**config.mk**
```make
export PLATFORM = asap7
export DESIGN_NAME = tmds_decoder
export DESIGN_NICKNAME = d
export VERILOG_FILES = /design/src/rtl/tmds_pkg.sv /design/src/rtl/tmds_align_fsm.sv /design/src/rtl/tmds_decoder.sv
export SDC_FILE = /design/constraint.sdc
export NUM_CORES = 1
export LEC_CHECK = 0
export ABC_AREA = 1
export BUFFER_PORTS_ARGS = -buffer_cell BUFx2_ASAP7_75t_R
export CAP_MARGIN = 5
export CELL_PAD_IN_SITES_DETAIL_PLACEMENT = 1
export CELL_PAD_IN_SITES_GLOBAL_PLACEMENT = 1
export CORE_UTILIZATION = 48
export CORNER = TC
export DETAILED_ROUTE_END_ITERATION = 10
export GPL_TIMING_DRIVEN = 0
export HOLD_SLACK_MARGIN = 8.0
export PLACE_DENSITY_LB_ADDON = 0.08
export RECOVER_POWER = 100
export SLEW_MARGIN = 30
export SYNTH_ARGS = -nofsm -noshare
export SYNTH_HDL_FRONTEND = slang
export SYNTH_SLANG_ARGS = --single-unit
```
**constraint.sdc**
```tcl
# times in ps, capacitances in fF
create_clock -name clk -period 410 [get_ports clk]
set_clock_uncertainty 15 [all_clocks]
set_input_delay 61.5 -clock clk [delete_from_list [all_inputs] [get_ports clk]]
set_output_delay 61.5 -clock clk [all_outputs]
set_load 0.5 [all_outputs]
```
**src/rtl/tmds_pkg.sv**
```systemverilog
// TMDS shared definitions: control tokens, alignment states, decode helpers.
// Shared between the receive decoder and the transmit encoder.
package tmds_pkg;

  localparam int CTRL_W = 2;
  localparam int DATA_W = 8;
  localparam int SYM_W  = 10;

  localparam logic [SYM_W-1:0] TOK_CD0 = 10'b1101010100;
  localparam logic [SYM_W-1:0] TOK_CD1 = 10'b0010101011;
  localparam logic [SYM_W-1:0] TOK_CD2 = 10'b0101010100;
  localparam logic [SYM_W-1:0] TOK_CD3 = 10'b1010101011;

  typedef enum logic [1:0] {
    SEARCH,
    SLIP,
    LOCKED
  } state_e;

  function automatic logic is_token(
    input logic [SYM_W-1:0] s
  );
    return (s == TOK_CD0) || (s == TOK_CD1) ||
           (s == TOK_CD2) || (s == TOK_CD3);
  endfunction

  function automatic logic [CTRL_W-1:0] token_cd(
    input logic [SYM_W-1:0] s
  );
    logic [CTRL_W-1:0] cd;
    cd = '0;
    unique case (1'b1)
      (s == TOK_CD1): cd = 2'b01;
      (s == TOK_CD2): cd = 2'b10;
      (s == TOK_CD3): cd = 2'b11;
      default:        cd = 2'b00;
    endcase
    return cd;
  endfunction

  function automatic logic [DATA_W-1:0] decode_data(
    input logic [SYM_W-1:0] s
  );
    logic [DATA_W-1:0] q;
    logic [DATA_W-1:0] d;
    q    = s[9] ? ~s[7:0] : s[7:0];
    d    = '0;
    d[0] = q[0];
    for (int i = 1; i < DATA_W; i++)
      d[i] = s[8] ? (q[i] ^ q[i-1]) : ~(q[i] ^ q[i-1]);
    return d;
  endfunction

  function automatic logic [3:0] ones(
    input logic [SYM_W-1:0] s
  );
    logic [3:0] n;
    n = '0;
    for (int i = 0; i < SYM_W; i++)
      n = n + {3'b0, s[i]};
    return n;
  endfunction

endpackage

```
**src/rtl/tmds_align_fsm.sv**
```systemverilog
// Word-alignment FSM: hunts for control-token runs, requests bit-slips,
// and tracks loss of lock when control periods stop arriving.
module tmds_align_fsm
  import tmds_pkg::*;
#(
  parameter int LOCK_COUNT = 8,
  parameter int WINDOW     = 1024,
  parameter int SLIP_WAIT  = 16
) (
  input  logic clk,
  input  logic rst_n,
  input  logic sym_valid,
  input  logic is_ctrl,
  output logic accept,
  output logic locked,
  output logic bitslip
);

  localparam int RW = $clog2(LOCK_COUNT + 1);
  localparam int WW = $clog2(WINDOW + 1);
  localparam int SW = $clog2(SLIP_WAIT + 1);

  state_e        state_q;
  logic [RW-1:0] run_q;
  logic [WW-1:0] win_q;
  logic [SW-1:0] slip_q;
  logic          locked_q;
  logic          bitslip_q;

  logic [RW-1:0] run_inc;
  logic [WW-1:0] win_inc;
  logic          lock_hit;
  logic          win_hit;

  assign run_inc = (run_q == RW'(LOCK_COUNT)) ?
                   run_q : run_q + 1'b1;
  assign win_inc = (win_q == WW'(WINDOW)) ?
                   win_q : win_q + 1'b1;

  assign lock_hit = (state_q == SEARCH) && sym_valid &&
                    is_ctrl && (run_inc == RW'(LOCK_COUNT));
  // In LOCKED a control token restarts the window, so it never expires
  assign win_hit  = sym_valid && (win_inc == WW'(WINDOW)) &&
                    ((state_q == SEARCH) || !is_ctrl);

  assign accept = sym_valid &&
                  (lock_hit ||
                   ((state_q == LOCKED) && !win_hit));

  always_ff @(posedge clk or negedge rst_n) begin
    if (!rst_n) begin
      state_q   <= SEARCH;
      run_q     <= '0;
      win_q     <= '0;
      slip_q    <= '0;
      locked_q  <= 1'b0;
      bitslip_q <= 1'b0;
    end else begin
      bitslip_q <= 1'b0;
      unique case (state_q)
        SEARCH: begin
          if (sym_valid) begin
            if (lock_hit) begin
              state_q  <= LOCKED;
              locked_q <= 1'b1;
              run_q    <= '0;
              win_q    <= '0;
            end else if (win_hit) begin
              state_q   <= SLIP;
              bitslip_q <= 1'b1;
              slip_q    <= '0;
              run_q     <= '0;
              win_q     <= '0;
            end else begin
              win_q <= win_inc;
              run_q <= is_ctrl ? run_inc : '0;
            end
          end
        end
        SLIP: begin
          if (slip_q == SW'(SLIP_WAIT - 1)) begin
            state_q <= SEARCH;
            slip_q  <= '0;
            run_q   <= '0;
            win_q   <= '0;
          end else begin
            slip_q <= slip_q + 1'b1;
          end
        end
        LOCKED: begin
          if (sym_valid) begin
            if (is_ctrl) begin
              win_q <= '0;
            end else if (win_hit) begin
              state_q  <= SEARCH;
              locked_q <= 1'b0;
              win_q    <= '0;
              run_q    <= '0;
            end else begin
              win_q <= win_inc;
            end
          end
        end
        default: begin
          state_q  <= SEARCH;
          locked_q <= 1'b0;
        end
      endcase
    end
  end

  assign locked  = locked_q;
  assign bitslip = bitslip_q;

endmodule

```
**src/rtl/tmds_decoder.sv**
```systemverilog
// TMDS receive channel decoder with word alignment and lock gating.
// Define TMDS_DISP_CHECK_EN to enable the running-disparity checker.
module tmds_decoder
  import tmds_pkg::*;
#(
  parameter int LOCK_COUNT = 8,
  parameter int WINDOW     = 1024,
  parameter int SLIP_WAIT  = 16
`ifdef TMDS_DISP_CHECK_EN
  ,
  parameter int DISP_LIMIT = 10
`endif
) (
  input  logic              clk,
  input  logic              rst_n,
  input  logic [SYM_W-1:0]  sym_in,
  input  logic              sym_valid,
  output logic              bitslip,
  output logic              locked,
  output logic [DATA_W-1:0] VD,
  output logic [CTRL_W-1:0] CD,
  output logic              VDE,
  output logic              out_valid,
  output logic              disp_err
);

  logic is_ctrl;
  logic accept;
  logic hold;

  logic [DATA_W-1:0] vd_q, vd_d;
  logic [CTRL_W-1:0] cd_q, cd_d;
  logic              vde_q, vde_d;
  logic              ov_q;

  assign is_ctrl = is_token(sym_in);
  // Stay put while locked and idle; everything else zeroes
  assign hold    = locked && !sym_valid;

  tmds_align_fsm #(
    .LOCK_COUNT (LOCK_COUNT),
    .WINDOW     (WINDOW),
    .SLIP_WAIT  (SLIP_WAIT)
  ) u_fsm (
    .clk       (clk),
    .rst_n     (rst_n),
    .sym_valid (sym_valid),
    .is_ctrl   (is_ctrl),
    .accept    (accept),
    .locked    (locked),
    .bitslip   (bitslip)
  );

  always_comb begin
    vd_d  = vd_q;
    cd_d  = cd_q;
    vde_d = vde_q;
    if (accept) begin
      if (is_ctrl) begin
        vd_d  = '0;
        cd_d  = token_cd(sym_in);
        vde_d = 1'b0;
      end else begin
        vd_d  = decode_data(sym_in);
        vde_d = 1'b1;
      end
    end else if (!hold) begin
      vd_d  = '0;
      cd_d  = '0;
      vde_d = 1'b0;
    end
  end

  always_ff @(posedge clk or negedge rst_n) begin
    if (!rst_n) begin
      vd_q  <= '0;
      cd_q  <= '0;
      vde_q <= 1'b0;
      ov_q  <= 1'b0;
    end else begin
      vd_q  <= vd_d;
      cd_q  <= cd_d;
      vde_q <= vde_d;
      ov_q  <= accept;
    end
  end

  assign VD        = vd_q;
  assign CD        = cd_q;
  assign VDE       = vde_q;
  assign out_valid = ov_q;

`ifdef TMDS_DISP_CHECK_EN
  localparam logic signed [6:0] LIM = 7'(DISP_LIMIT);

  logic signed [5:0] disp_q, disp_d;
  logic signed [6:0] delta;
  logic signed [6:0] sum;
  logic              derr_q, derr_d;

  assign delta = $signed({2'b0, ones(sym_in), 1'b0}) - 7'sd10;
  assign sum   = {disp_q[5], disp_q} + delta;

  always_comb begin
    disp_d = disp_q;
    derr_d = 1'b0;
    if (accept) begin
      if (is_ctrl) begin
        disp_d = '0;
      end else if ((sum > LIM) || (sum < -LIM)) begin
        disp_d = '0;
        derr_d = 1'b1;
      end else begin
        disp_d = sum[5:0];
      end
    end else if (!hold) begin
      disp_d = '0;
    end
  end

  always_ff @(posedge clk or negedge rst_n) begin
    if (!rst_n) begin
      disp_q <= '0;
      derr_q <= 1'b0;
    end else begin
      disp_q <= disp_d;
      derr_q <= derr_d;
    end
  end

  assign disp_err = derr_q;
`else
  assign disp_err = 1'b0;
`endif

endmodule

```
Yosys cells after proc, flatten, opt, wreduce, memory -nomap -nowiden. Index checks and enable logic that the tools add are counted.

Bits in registers: 36.

Add/subtract/negate cells: 3. Equality and inequality tests: 22. Multiplexer cells: 59. Bitwise gates (word level): 16. Reductions and logical operators: 25.

Operators by type and width (number): 11-bit 2-to-1 mux (7); 4-bit 2-to-1 mux (9); 11-bit case mux with 3 select lines (1); 8-bit 2-to-1 mux (4); 11-bit equality test, second input constant (2); 10-bit equality test, second input constant (2); 2-bit 2-to-1 mux (10); 5-bit 2-to-1 mux (4); 1-bit 2-to-1 mux (19); 6-bit AND reduction (3); 2-bit case mux with 3 select lines (2); 4-bit case mux with 3 select lines (1); 11-bit by 1-bit adder with 11-bit output, second input constant (1); 10-bit by 8-bit equality test with 1-bit output, second input constant (1); 10-bit by 9-bit equality test with 1-bit output, second input constant (1); 2-bit by 1-bit != test with 1-bit output, second input constant (5); 2-bit != test, second input constant (5); 5-bit case mux with 2 select lines (1); 4-bit equality test, second input constant (2); 1-bit logical AND (8); 1-bit inverter (8); 8-bit inverter (1); 4-bit AND reduction (2); 1-bit bitwise XOR (7); 13 further kinds (19).

Longest topological paths before layout. Gate-level depths: netlist (run 1).

Word-level depth: 13. Depth in mapped cells: 13. Depth with buffers taken out: 12.

Modules after synthesis. A second synthesis (run 1) with hierarchy kept.

Cell total of the unflattened synthesis: 270. Area total of the unflattened synthesis: 37.310 sq um.

By module, submodules not included: tmds_align_fsm (times used 1, cells each 184, area each 25.048 sq um, sequential area each 9.098 sq um); tmds_decoder (times used 1, cells each 86, area each 12.262 sq um, sequential area each 4.549 sq um).

Least setup slack after synthesis (run 1). Ideal clock, no wire load.

Path type: reg2reg. Start: register u_fsm.win_q[0]. End: register u_fsm.run_q[0]. Data arrival time: 346.7 ps. Setup slack: 29.4 ps. Stages on the path, launching flop included: 11. Path buffers: 0. Period minus slack after synthesis: 380.6 ps. Path through: DFFASRHQNx1 NOR2x2 NAND3x2 NOR3x2 NAND3x2 XOR2x1 NAND2x2 OAI21x1 NAND2x2 NAND2x1 OA21x2.

Word-level cells in the longest chain between the ends: 9. Elaborated cells on any way between the ends: 12. Those cells by class: 1 x add/sub; 3 x eq/ne; 5 x mux; 3 x reduce/logical.

RTL lines: start: declaration (RTL line tmds_align_fsm.sv:25) `logic [WW-1:0] win_q;`; start signal: assignment (RTL line tmds_align_fsm.sv:75) `win_q <= win_inc;`; start signal: assignment (RTL line tmds_align_fsm.sv:100) `win_q <= win_inc;`; 11-bit by 1-bit adder with 11-bit output / 11-bit equality test (equally long branches) (RTL line tmds_align_fsm.sv:38, tmds_align_fsm.sv:37); 11-bit 2-to-1 mux * (RTL line tmds_align_fsm.sv:37) `assign win_inc = (win_q == WW'(WINDOW)) ?`; 11-bit equality test * (RTL line tmds_align_fsm.sv:43) `assign win_hit = sym_valid && (win_inc == WW'(WINDOW)) &&`; 1-bit logical AND * (2 in a row) (RTL line tmds_align_fsm.sv:43); 4-bit 2-to-1 mux (RTL line tmds_align_fsm.sv:68) `end else if (win_hit) begin`; 4-bit 2-to-1 mux (RTL line tmds_align_fsm.sv:63) `if (lock_hit) begin`; 4-bit 2-to-1 mux (RTL line tmds_align_fsm.sv:62) `if (sym_valid) begin`; 4-bit case mux with 3 select lines (RTL line tmds_align_fsm.sv:60) `unique case (state_q)`; end signal: assignment (RTL line tmds_align_fsm.sv:76) `run_q <= is_ctrl ? run_inc : '0;`; end: declaration (RTL line tmds_align_fsm.sv:24) `logic [RW-1:0] run_q;`.

Mark *: on every way between the ends. The rest lies on a longest branch, timed or not. The select of a mux whose other input is x is not followed. A chain may end at the register's enable or synchronous reset.

Worst setup path after layout (run 1).
Start: register u_fsm.win_q[3]. End: register cd_q[1] (netlist: CD[1]).

Word-level cells in the longest chain between the ends: 11. Elaborated cells on any way between the ends: 14. Those cells by class: 1 x add/sub; 4 x eq/ne; 2 x mux; 7 x reduce/logical.

RTL lines: 11-bit by 1-bit adder with 11-bit output / 11-bit equality test (equally long branches) (RTL line tmds_align_fsm.sv:38, tmds_align_fsm.sv:37); 11-bit 2-to-1 mux * (RTL line tmds_align_fsm.sv:37); 11-bit equality test * (RTL line tmds_align_fsm.sv:43); 1-bit logical AND * (2 in a row) (RTL line tmds_align_fsm.sv:43); 1-bit logical NOT * (RTL line tmds_align_fsm.sv:48) `((state_q == LOCKED) && !win_hit));`; 1-bit logical AND * (RTL line tmds_align_fsm.sv:48); 1-bit logical OR * (RTL line tmds_align_fsm.sv:47) `(lock_hit ||`; 1-bit logical AND * (RTL line tmds_align_fsm.sv:46) `assign accept = sym_valid &&`; 2-bit by 1-bit != test with 1-bit output (no line) / 2-bit != test (equally long branches); 2-bit AND reduction (no line); end signal: assignment (RTL line tmds_decoder.sv:77) `cd_q <= '0;`; end signal: assignment (RTL line tmds_decoder.sv:82) `cd_q <= cd_d;`; end: declaration (RTL line tmds_decoder.sv:32) `logic [CTRL_W-1:0] cd_q, cd_d;`.

Mark *: on every way between the ends. The rest lies on a longest branch, timed or not.

==> results of run 1 <==
cell usage after synthesis (all sizes together):
cell type  count
AND2          18
XNOR2          2
OR2            2
BUF            5
AND5           1
AOI21          6
AO22           3
INV           49
AO31           1
DFFASRHQN     36
OAI21         14
AND4           5
AO21          17
OAI22          4
OA21           7
NAND2         34
AND3           7
OR4            1
NAND3          3
TIELO          1
NOR3           4
OR3            6
TIEHI          1
NOR2          24
XOR2          18
cell usage in the layout, fill, tap and decap left out, types with 2 or more instances in the layout:
cell,instances
OR2x2,2
NAND2x2,2
NOR2x2,2
AND3x1,7
BUFx2,34
NOR2x1,22
XNOR2x2,2
OAI21x1,14
NOR3x1,2
OA21x2,7
AO21x1,8
NAND2x1,32
INVx1,48
AND4x1,5
AOI21x1,6
OAI22x1,4
NAND3x1,2
TIEHIx1,36
NOR3x2,2
BUFx6f,2
XOR2x2,17
DFFASRHQNx1,36
AO21x2,9
AO22x1,3
BUFx3,5
OR3x1,6
AND2x2,18
where the power goes:
part	internal, W	total [W]	switching [W]
sequential	0.0000939	0.000115	0.0000207
combinational	0.0000827	0.000186	0.000103
clock	0.0000248	0.0000623	0.0000375
kinds of logic after synthesis:
group,count (synthesis),share of synthesized area [%]
other,2,0.2425
XOR/XNOR,20,8.933
flip-flops,36,37.83
AO/OA/AOI/OAI,52,16.29
AND/OR/NAND/NOR,105,29.30
buffers and inverters,54,7.397
area by class of cell:
class,instances,area [um2],share of cell area (%)
inverters,49,2.158,5.084
multi-input cells,177,19.54,46.03
well taps,62,1.808,4.260
plain buffers,5,0.5249,1.237
flip-flops and latches,36,13.65,32.15
clock inverters,2,0.1604,0.3779
tie cells,37,1.618,3.813
repair buffers,32,2.420,5.703
clock buffers,6,0.5686,1.340
critical path, delay by kind of cell, from the launching register on:
kind	cells	cell delay (ps)
AOI/OAI and AO/OA	2	27
buffers and inverters	2	52
and+or+nand+nor	7	146
xor gates and xnor gates	1	43
DFF	1	85
worst paths after layout:
check | cells past startpoint | end | slack, ps
max in group asynchronous | 1 | u_fsm.bitslip$_DFF_PN0_ | 328
worst min-delay path | 2 | u_fsm.bitslip$_DFF_PN0_ | 15
worst min register to register | 1 | u_fsm.slip_q[4]$_DFFE_PN0P_ | 38
worst max-delay path | 12 | CD[1]$_DFFE_PN0P_ | 19
worst max register to register | 12 | CD[1]$_DFFE_PN0P_ | 19
min in group asynchronous | 1 | VD[4]$_DFFE_PN0P_ | 17
repair_timing:
item                                   in CTS  in global routing
resized for setup                           0                  1
endpoints found under the hold margin       0                  0
setup endpoints to repair                   3                 13
setup buffers                               2                  4
pin swaps                                   0                  1
cloned                                      0                  0
flip-flops by register name, indices dropped and copies added (netlist names):
register,flops
CD,2
u_fsm.bitslip,1
u_fsm.locked,1
out_valid,1
u_fsm.state_q,2
VDE,1
u_fsm.slip_q,5
VD,8
u_fsm.win_q,11
u_fsm.run_q,4
layer usage:
layer,track usage (%),part of all wire [%]
M7,0,0
M6,0,0
M5,2.888,4.4
M4,1.659,4.0
M3,14.44,48
M2,16.94,43
per-stage QoR:
step                      instance area (um2)  hold slack, ps
after global placement                  41.31           40.34
final                                   42.44           15.27
after floorplan                         37.60           25.34
after global routing                    42.44           13.10
after CTS                               42.21           14.21
after detailed placement                41.31           40.74
==> out/results.txt, run 1 <==
CTS Buf Count - 5
maximum clock frequency - 2561 MHz
Post-Route WL - 620 um
final worst path period share - 95.25%
vias in the first global route - 2413
Fin. Hold Viols - 0
global-route wire length before repair - 1.065 mm
Detail Route Antenna Nets - 0
# H-tree levels - 2
top cell type's share of synthesized area - 37.83%
worst-margin pin slew - 160.1 ps
largest net degree at the start of global routing - 37
top post-synthesis cells by area - DFFASRHQNx1, NAND2x1, XOR2x2
Die X - 10.67 um
1st-iter DRT viols - 17
WL M2 - 268 um
clk sinks - 36
Synth cell types - 33
unrepaired setup endpoints after global routing - no
Worst Slack Setup Final - 19.49 ps
HP Start - sym_valid
synthesized instance count - 269
Critical Path RT - 432 ps
Netlist Area Pre-Place - 36.07 um2
drc violations - 0
M3 wire length - 299 um
CTS tree - done
die area - 113.8 um2
gr usage total - 7.338%
Place WS - 2.554 ps
mean area per synthesized cell - 0.1341 um2
1st-pass router iterations - 3
GPL Wtd Cong - 0.5442
Worst Path Arrival - 412 ps
Floorplan Core Area - 72.32 um2
Non-Filler Instances - 406
n_diodes - 0
CP Launch Type - flip-flop
fraction of layout cells with a size suffix above 1 - 31.69%
fill cell count - 578
Final nets - 356
FP Rows - 31
Detail Route M4 WL - 25 um
CP max-delay cell - DFFASRHQNx1
Yosys reg bits - 36
Leak - 31.33 nW
max-slew violations - 0
DP Wirelength - 490.9 um
kind of critical path - reg2reg
Avg Vias per Cell - 5.884
Root Driver - BUFx2
clock insertion delay at the later pin of the skew report - 54 ps
placed instance count - 392
Max rail drop VDD - 0.002289 V
Starting Density - 49.88%
TNS Setup - 0 ps
GR Overflow Total - 0
Chip Height - 10.67 um
Vias - 2389
PD cells - 8542 nW/um2
Final min period - 390.5 ps
slew margin rel. - 49.97%
status - complete, no violations
cell taking the most area after synthesis - DFFASRHQNx1
MaxCap Viol Count - 0
crit path launch - u_fsm.win_q[3]$_DFFE_PN0P_
CP peak stage delay - 85 ps
synth warn - 1
Ports - 28
crit-path cells - NOR2x2, NAND3x2, NOR2x1, XOR2x2, NOR3x1, NAND2x1, OAI21x1, BUFx3, NOR3x2, BUFx6f, OAI21x1, NAND2x1
Tot Pwr - 0.0003625 W
Worst R2R Start - u_fsm.win_q[3]$_DFFE_PN0P_
P&R area growth vs syn - 17.66%
port bufs - 26
CP max FO - 10
Clock transition at path regs - 37 ps
WL/cell - 1.527 um
worst hold path class - in2reg
final core utilization - 58.69%
CP Capture Type - flip-flop
# setup viols final - 0
register area share after synthesis - 37.83%
cts hold-fix bufs - 0
clock tree buffer depth - 2
No activity file was read; power rests on OpenSTA's default activity.
==> inputs of run 2 (changes only) <==
- CELL_PAD_IN_SITES_DETAIL_PLACEMENT: 1 -> 0
- RECOVER_POWER: 100 -> unset
==> run 2 against run 1 <==
  * Via count is 1.5% higher
  * Wire length decreased by 3.1%
  * Non-clock buffer count is the same
  * Highest routed layer unchanged
==> out/results.txt, run 2 (synthesis results as in run 1) <==
R2R depth - 10 (was 12)
Worst Hold End - u_fsm.bitslip$_DFF_PN0_ (unchanged)
vias in the first global route - 2299 (was 2413)
placed instance count - 392 (unchanged)
Leak - 31.79 nW (was 31.33 nW)
CP Capture Type - flip-flop (unchanged)
CTS tree - done (unchanged)
top layer in use - M5 (unchanged)
Detail Route Antenna Nets - 0 (unchanged)
Max rail drop VDD - 0.002359 V (was 0.002289 V)
Tot Pwr - 0.0003771 W (was 0.0003625 W)
final core utilization - 59.17% (was 58.69%)
Non-Filler Instances - 406 (unchanged)
Die X - 10.67 um (unchanged)
n_diodes - 0 (unchanged)
clock insertion delay at the later pin of the skew report - 53 ps (was 54 ps)
1st-iter DRT viols - 37 (was 17)
clock tree buffer depth - 2 (unchanged)
P_int - 0.0002176 W (was 0.0002014 W)
worst hold path class - in2reg (unchanged)
Vias - 2424 (was 2389)
Clock transition at path regs - 35 ps (was 37 ps)
# H-tree levels - 2 (unchanged)
Detail Route M4 WL - 34 um (was 25 um)
1st-pass router iterations - 2 (was 3)
GPL Wtd Cong - 0.5442 (unchanged)
Reg power frac - 30.6% (was 31.6%)
Fin. Hold Viols - 0 (unchanged)
status - complete, no violations (unchanged)
fill cell count - 442 (was 578)
die area - 113.8 um2 (unchanged)
Root Driver - BUFx2 (unchanged)
Post-Route WL - 601 um (was 620 um)
max-slew violations - 0 (unchanged)
Avg Vias per Cell - 5.970 (was 5.884)
M3 wire length - 282 um (was 299 um)
Final nets - 356 (unchanged)
CP max FO - 8 (was 10)
PD cells - 8813 nW/um2 (was 8542 nW/um2)
TNS Setup - 0 ps (unchanged)
# setup viols final - 0 (unchanged)
capturing point of the worst reg2reg path - u_fsm.run_q[3]$_DFFE_PN0P_ (was CD[1]$_DFFE_PN0P_)
gr usage total - 6.964% (was 7.338%)
CTS Buf Count - 5 (unchanged)
CP Launch Type - flip-flop (unchanged)
Min-Delay Path Depth - 2 (unchanged)
Clk pwr share - 20.2% (was 17.2%)
MaxCap Viol Count - 0 (unchanged)
Sw Ratio - 42.30% (was 44.45%)
FP Rows - 31 (unchanged)
maximum clock frequency - 2517 MHz (was 2561 MHz)
Min Hold Slack - 15.15 ps (was 15.27 ps)
Reg area - 13.65 um2 (unchanged)
DP Wirelength - 460.7 um (was 490.9 um)
Chip Height - 10.67 um (unchanged)
Worst R2R Start - u_fsm.win_q[2]$_DFFE_PN0P_ (was u_fsm.win_q[3]$_DFFE_PN0P_)
Critical Path RT - 431 ps (was 432 ps)
GR Overflow Total - 0 (unchanged)
port bufs - 26 (unchanged)
cts hold-fix bufs - 0 (unchanged)
Worst Path Arrival - 419 ps (was 412 ps)
reg2reg setup slack - 13 ps (was 19 ps)
worst-margin pin slew - 160.5 ps (was 160.1 ps)
Floorplan Core Area - 72.32 um2 (unchanged)
Final min period - 397.2 ps (was 390.5 ps)
kind of critical path - reg2reg (unchanged)
Biggest register - u_fsm.win_q (unchanged)
slew margin rel. - 49.84% (was 49.97%)
WL/cell - 1.480 um (was 1.527 um)
P&R area growth vs syn - 18.63% (was 17.66%)
most frequent cells in the layout - INVx1, DFFASRHQNx1, TIEHIx1, BUFx2, NAND2x1 (unchanged)
fraction of layout cells with a size suffix above 1 - 31.98% (was 31.69%)
WL M2 - 258 um (was 268 um)
Combinational Power Share - 49.2% (was 51.2%)
drc violations - 0 (unchanged)
switching power - 0.0001595 W (was 0.0001611 W)
most common cell after layout, fill and taps aside - INVx1 (unchanged)
HP Start - sym_valid (unchanged)
Ports - 28 (unchanged)
global-route wire length before repair - 1.014 mm (was 1.065 mm)
final worst path period share - 96.89% (was 95.25%)
clk sinks - 36 (unchanged)
largest net degree at the start of global routing - 37 (unchanged)
area of the multi-input gates - 19.67 um2 (was 19.54 um2)
Starting Density - 49.88% (unchanged)
max reg flops - 11 (unchanged)
-- run 2: cell count changes in the layout (fill, tap and decap cells not counted) --
| cell | delta |
|---|---|
| BUFx4 | -1 |
| BUFx2 | -1 |
| BUFx8 | +1 |
| INVx3 | -1 |
| NAND3x2 | +1 |
| BUFx3 | +2 |
| INVx4 | -1 |
| NAND3x1 | -1 |
| BUFx10 | +1 |
-- run 2: area by class of cell --
class / count / share of cell area, %
Inverter: 49 / 5.043
Tie cell: 37 / 3.782
Timing Repair Buffer: 32 / 5.656
Tap cell: 62 / 4.225
Multi-Input combinational cell: 177 / 45.96
Clock buffer: 8 / 2.215
Sequential cell: 36 / 31.89
Buffer: 5 / 1.227
-- run 2: worst max-delay path by stage --
stage | cells past startpoint | to | slack [ps] | start
floorplan | 10 | u_fsm.run_q[0]$_DFFE_PN0P_ | 29 | u_fsm.win_q[0]$_DFFE_PN0P_
global placement | 10 | u_fsm.run_q[0]$_DFFE_PN0P_ | 4 | u_fsm.win_q[0]$_DFFE_PN0P_
detailed placement | 10 | u_fsm.run_q[1]$_DFFE_PN0P_ | 0.6 | u_fsm.win_q[0]$_DFFE_PN0P_
CTS | 10 | u_fsm.run_q[3]$_DFFE_PN0P_ | 0.8 | u_fsm.win_q[1]$_DFFE_PN0P_
global route | 10 | u_fsm.run_q[1]$_DFFE_PN0P_ | -0.3 | u_fsm.win_q[2]$_DFFE_PN0P_
finish | 10 | u_fsm.run_q[3]$_DFFE_PN0P_ | 13 | u_fsm.win_q[2]$_DFFE_PN0P_
-- run 2: power groups by stage --
| stage | clock network [W] | registers (W) | logic [W] |
|---|---|---|---|
| 5_1_grt | 0.0000808 | 0.000117 | 0.000195 |
| 3_5_place_dp | 0 | 0.000120 | 0.000179 |
| 4_1_cts | 0.0000775 | 0.000117 | 0.000182 |
| 6_report | 0.0000763 | 0.000115 | 0.000185 |
| 3_3_place_gp | 0 | 0.000120 | 0.000178 |
| 2_1_floorplan | 0 | 0.000118 | 0.000160 |
-- run 2: critical path: stages (launching register included) --
cell	delay, ps
DFFASRHQNx1	86
NOR2x2	24
NAND3x2	30
NOR3x2	28
NAND3x2	24
XOR2x1	36
NAND2x2	16
OAI21x1	43
NAND2x2	34
NAND2x1	18
OA21x2	23
-- run 2: through the flow --
step | worst slack, ps | instance area, um2
floorplan | 29.40 | 37.60
global placement | 3.789 | 41.31
detailed placement | 0.5935 | 41.31
CTS | 0.8365 | 42.34
global route | -0.2717 | 42.79
finish | 12.77 | 42.79
-- run 2: routing by layer --
layer,up-vias,track usage [%]
M7,-,0
M6,0,0
M5,0,2.813
M4,28,1.983
M3,91,13.05
M2,1355,16.43
M1,950,-
-- run 2: timing repair --
item	CTS	global route
setup endpoints to repair	3	18
resized for setup	0	1
setup buffers	1	5
pin swaps	0	1
==> inputs of run 3 (changes only) <==
- PLACE_DENSITY: unset -> 0.79
- PLACE_DENSITY_LB_ADDON: 0.08 -> unset
==> run 3 against run 2 <==
  * Sequential cell count is the same
  * Largest cell class unchanged
  * Worst hold slack lost 0.35 ps
  * Design area decreased by 0.75%
  * Non-clock buffer count decreased by 1
  * Critical path type unchanged
==> out/results.txt, run 3 (synthesis results as in run 1) <==
Clock transition at path regs - 36 ps (was 35 ps)
Critical Path RT - 429 ps (was 431 ps)
Min Hold Slack - 14.80 ps (was 15.15 ps)
Resize count post-CTS - 0 (unchanged)
CP max FO - 10 (was 8)
Starting Density - 49.88% (unchanged)
Min-Delay Path Depth - 2 (unchanged)
1st-pass router iterations - 4 (was 2)
most common cell after layout, fill and taps aside - INVx1 (unchanged)
final worst path period share - 97.56% (was 96.89%)
Ports - 28 (unchanged)
vias in the first global route - 2213 (was 2299)
HP Start - sym_valid (unchanged)
Avg Vias per Cell - 5.802 (was 5.970)
Biggest register - u_fsm.win_q (unchanged)
gr usage total - 6.699% (was 6.964%)
P&R area growth vs syn - 17.74% (was 18.63%)
max reg flops - 11 (unchanged)
Chip Height - 10.67 um (unchanged)
Final nets - 355 (was 356)
largest net degree at the start of global routing - 37 (unchanged)
Non-Filler Instances - 405 (was 406)
most frequent cells in the layout - INVx1, DFFASRHQNx1, TIEHIx1, BUFx2, NAND2x1 (unchanged)
CP Launch Type - flip-flop (unchanged)
Worst R2R Start - u_fsm.slip_q[1]$_DFFE_PN0P_ (was u_fsm.win_q[2]$_DFFE_PN0P_)
GPL Wtd Cong - 0.5393 (was 0.5442)
R2R depth - 12 (was 10)
reg2reg setup slack - 10 ps (was 13 ps)
worst hold path class - in2reg (unchanged)
Fin. Hold Viols - 0 (unchanged)
GR Overflow Total - 0 (unchanged)
Leak - 31.18 nW (was 31.79 nW)
CTS Buf Count - 5 (unchanged)
placed cell area - 41.31 um2 (unchanged)
post-route cell area - 42.47 um2 (was 42.79 um2)
CTS tree - done (unchanged)
DP Wirelength - 459.6 um (was 460.7 um)
max-slew violations - 0 (unchanged)
fraction of layout cells with a size suffix above 1 - 31.49% (was 31.98%)
worst-margin pin slew - 158.9 ps (was 160.5 ps)
Detail Route Antenna Nets - 0 (unchanged)
Max rail drop VDD - 0.002007 V (was 0.002359 V)
status - complete, no violations (unchanged)
1st-iter DRT viols - 14 (was 37)
placed instance count - 392 (unchanged)
drc violations - 0 (unchanged)
# H-tree levels - 2 (unchanged)
PD cells - 8520 nW/um2 (was 8813 nW/um2)
Post-Route WL - 586 um (was 601 um)
Final min period - 400.0 ps (was 397.2 ps)
Worst Path Arrival - 419 ps (about the same)
die area - 113.8 um2 (unchanged)
global-route wire length before repair - 976 um (was 1.014 mm)
Die X - 10.67 um (unchanged)
unrepaired setup endpoints after global routing - no
Floorplan Core Area - 72.32 um2 (unchanged)
port bufs - 26 (unchanged)
maximum clock frequency - 2500 MHz (was 2517 MHz)
fill cell count - 452 (was 442)
kind of critical path - reg2reg (unchanged)
CP Capture Type - flip-flop (unchanged)
capturing point of the worst reg2reg path - u_fsm.win_q[3]$_DFFE_PN0P_ (was u_fsm.run_q[3]$_DFFE_PN0P_)
FP Rows - 31 (unchanged)
TNS Setup - 0 ps (unchanged)
Root Driver - BUFx2 (unchanged)
MaxCap Viol Count - 0 (unchanged)
clk sinks - 36 (unchanged)
clock tree buffer depth - 2 (unchanged)
# setup viols final - 0 (unchanged)
slew margin rel. - 50.34% (was 49.84%)
clock insertion delay at the later pin of the skew report - 53 ps (about the same)
Vias - 2350 (was 2424)
WL/cell - 1.447 um (was 1.480 um)
n_diodes - 0 (unchanged)
Worst Hold End - u_fsm.bitslip$_DFF_PN0_ (unchanged)
==> run 3: worst max path at each step <==
stage / from / to / slack [ps] / cells past startpoint
5_1_grt: u_fsm.win_q[3]$_DFFE_PN0P_ / u_fsm.run_q[0]$_DFFE_PN0P_ / 0.02 / 10
4_1_cts: u_fsm.win_q[1]$_DFFE_PN0P_ / u_fsm.run_q[0]$_DFFE_PN0P_ / 0.6 / 10
2_1_floorplan: u_fsm.win_q[0]$_DFFE_PN0P_ / u_fsm.run_q[0]$_DFFE_PN0P_ / 29 / 10
3_5_place_dp: u_fsm.win_q[0]$_DFFE_PN0P_ / u_fsm.run_q[0]$_DFFE_PN0P_ / 1 / 10
3_3_place_gp: u_fsm.win_q[0]$_DFFE_PN0P_ / u_fsm.run_q[1]$_DFFE_PN0P_ / 4 / 10
6_report: u_fsm.slip_q[1]$_DFFE_PN0P_ / u_fsm.win_q[3]$_DFFE_PN0P_ / 10 / 12
==> run 3: worst max-delay path: stages, from the launching register on <==
cell and delay [ps]:
DFFASRHQNx1 74, NOR2x1 25, AND2x2 25, INVx1 9
OA21x2 24, INVx1 15, OA21x2 26, AND2x2 20
BUFx3 31, INVx1 36, NOR2x1 28, INVx1 29
OAI22x1 18
==> run 3: per-layer routing <==
| metal | vias up | wire length (um) | global-route usage (%) | part of all wire [%] |
|---|---|---|---|---|
| M7 | - | 0 | 0 | 0 |
| M6 | 0 | 0 | 0 | 0 |
| M5 | 0 | 21 | 2.288 | 3.6 |
| M4 | 22 | 45 | 2.308 | 7.7 |
| M3 | 84 | 278 | 12.72 | 47 |
| M2 | 1295 | 242 | 15.62 | 41 |
| M1 | 949 | - | - | - |
==> run 3: timing repair <==
action                     CTS  global route
hold buffers                 0             0
setup endpoints to repair    3            15
pin swaps                    0             3
setup buffers                1             4
==> run 3: report_power, final <==
group / switching (W) / internal [W] / total (W)
Combinational: 0.000101 / 0.0000824 / 0.000184
Clock: 0.0000372 / 0.0000248 / 0.0000620
Sequential: 0.0000223 / 0.0000939 / 0.000116
Total: 0.000161 / 0.000201 / 0.000362
==> run 3: cell type report <==
cell class	count	area, um2	area share (%)
plain buffers	5	0.5249	1.236
well taps	62	1.808	4.257
clock inverters	2	0.1604	0.3776
inverters	49	2.143	5.046
clock buffers	6	0.5686	1.339
multi-input cells	177	19.67	46.31
repair buffers	31	2.333	5.493
flip-flops and latches	36	13.65	32.13
tie cells	37	1.618	3.811
==> run 3: metrics by stage <==
step / utilization [%] / power, W / setup slack, ps
after floorplan: - / 0.0002778 / 29.40
after CTS: 58.25 / 0.0003620 / 0.6430
after global placement: 57.12 / 0.0002981 / 3.977
after detailed placement: 57.12 / 0.0002989 / 1.169
after global routing: 58.73 / 0.0003774 / 0.02195
final: 58.73 / 0.0003618 / 9.987
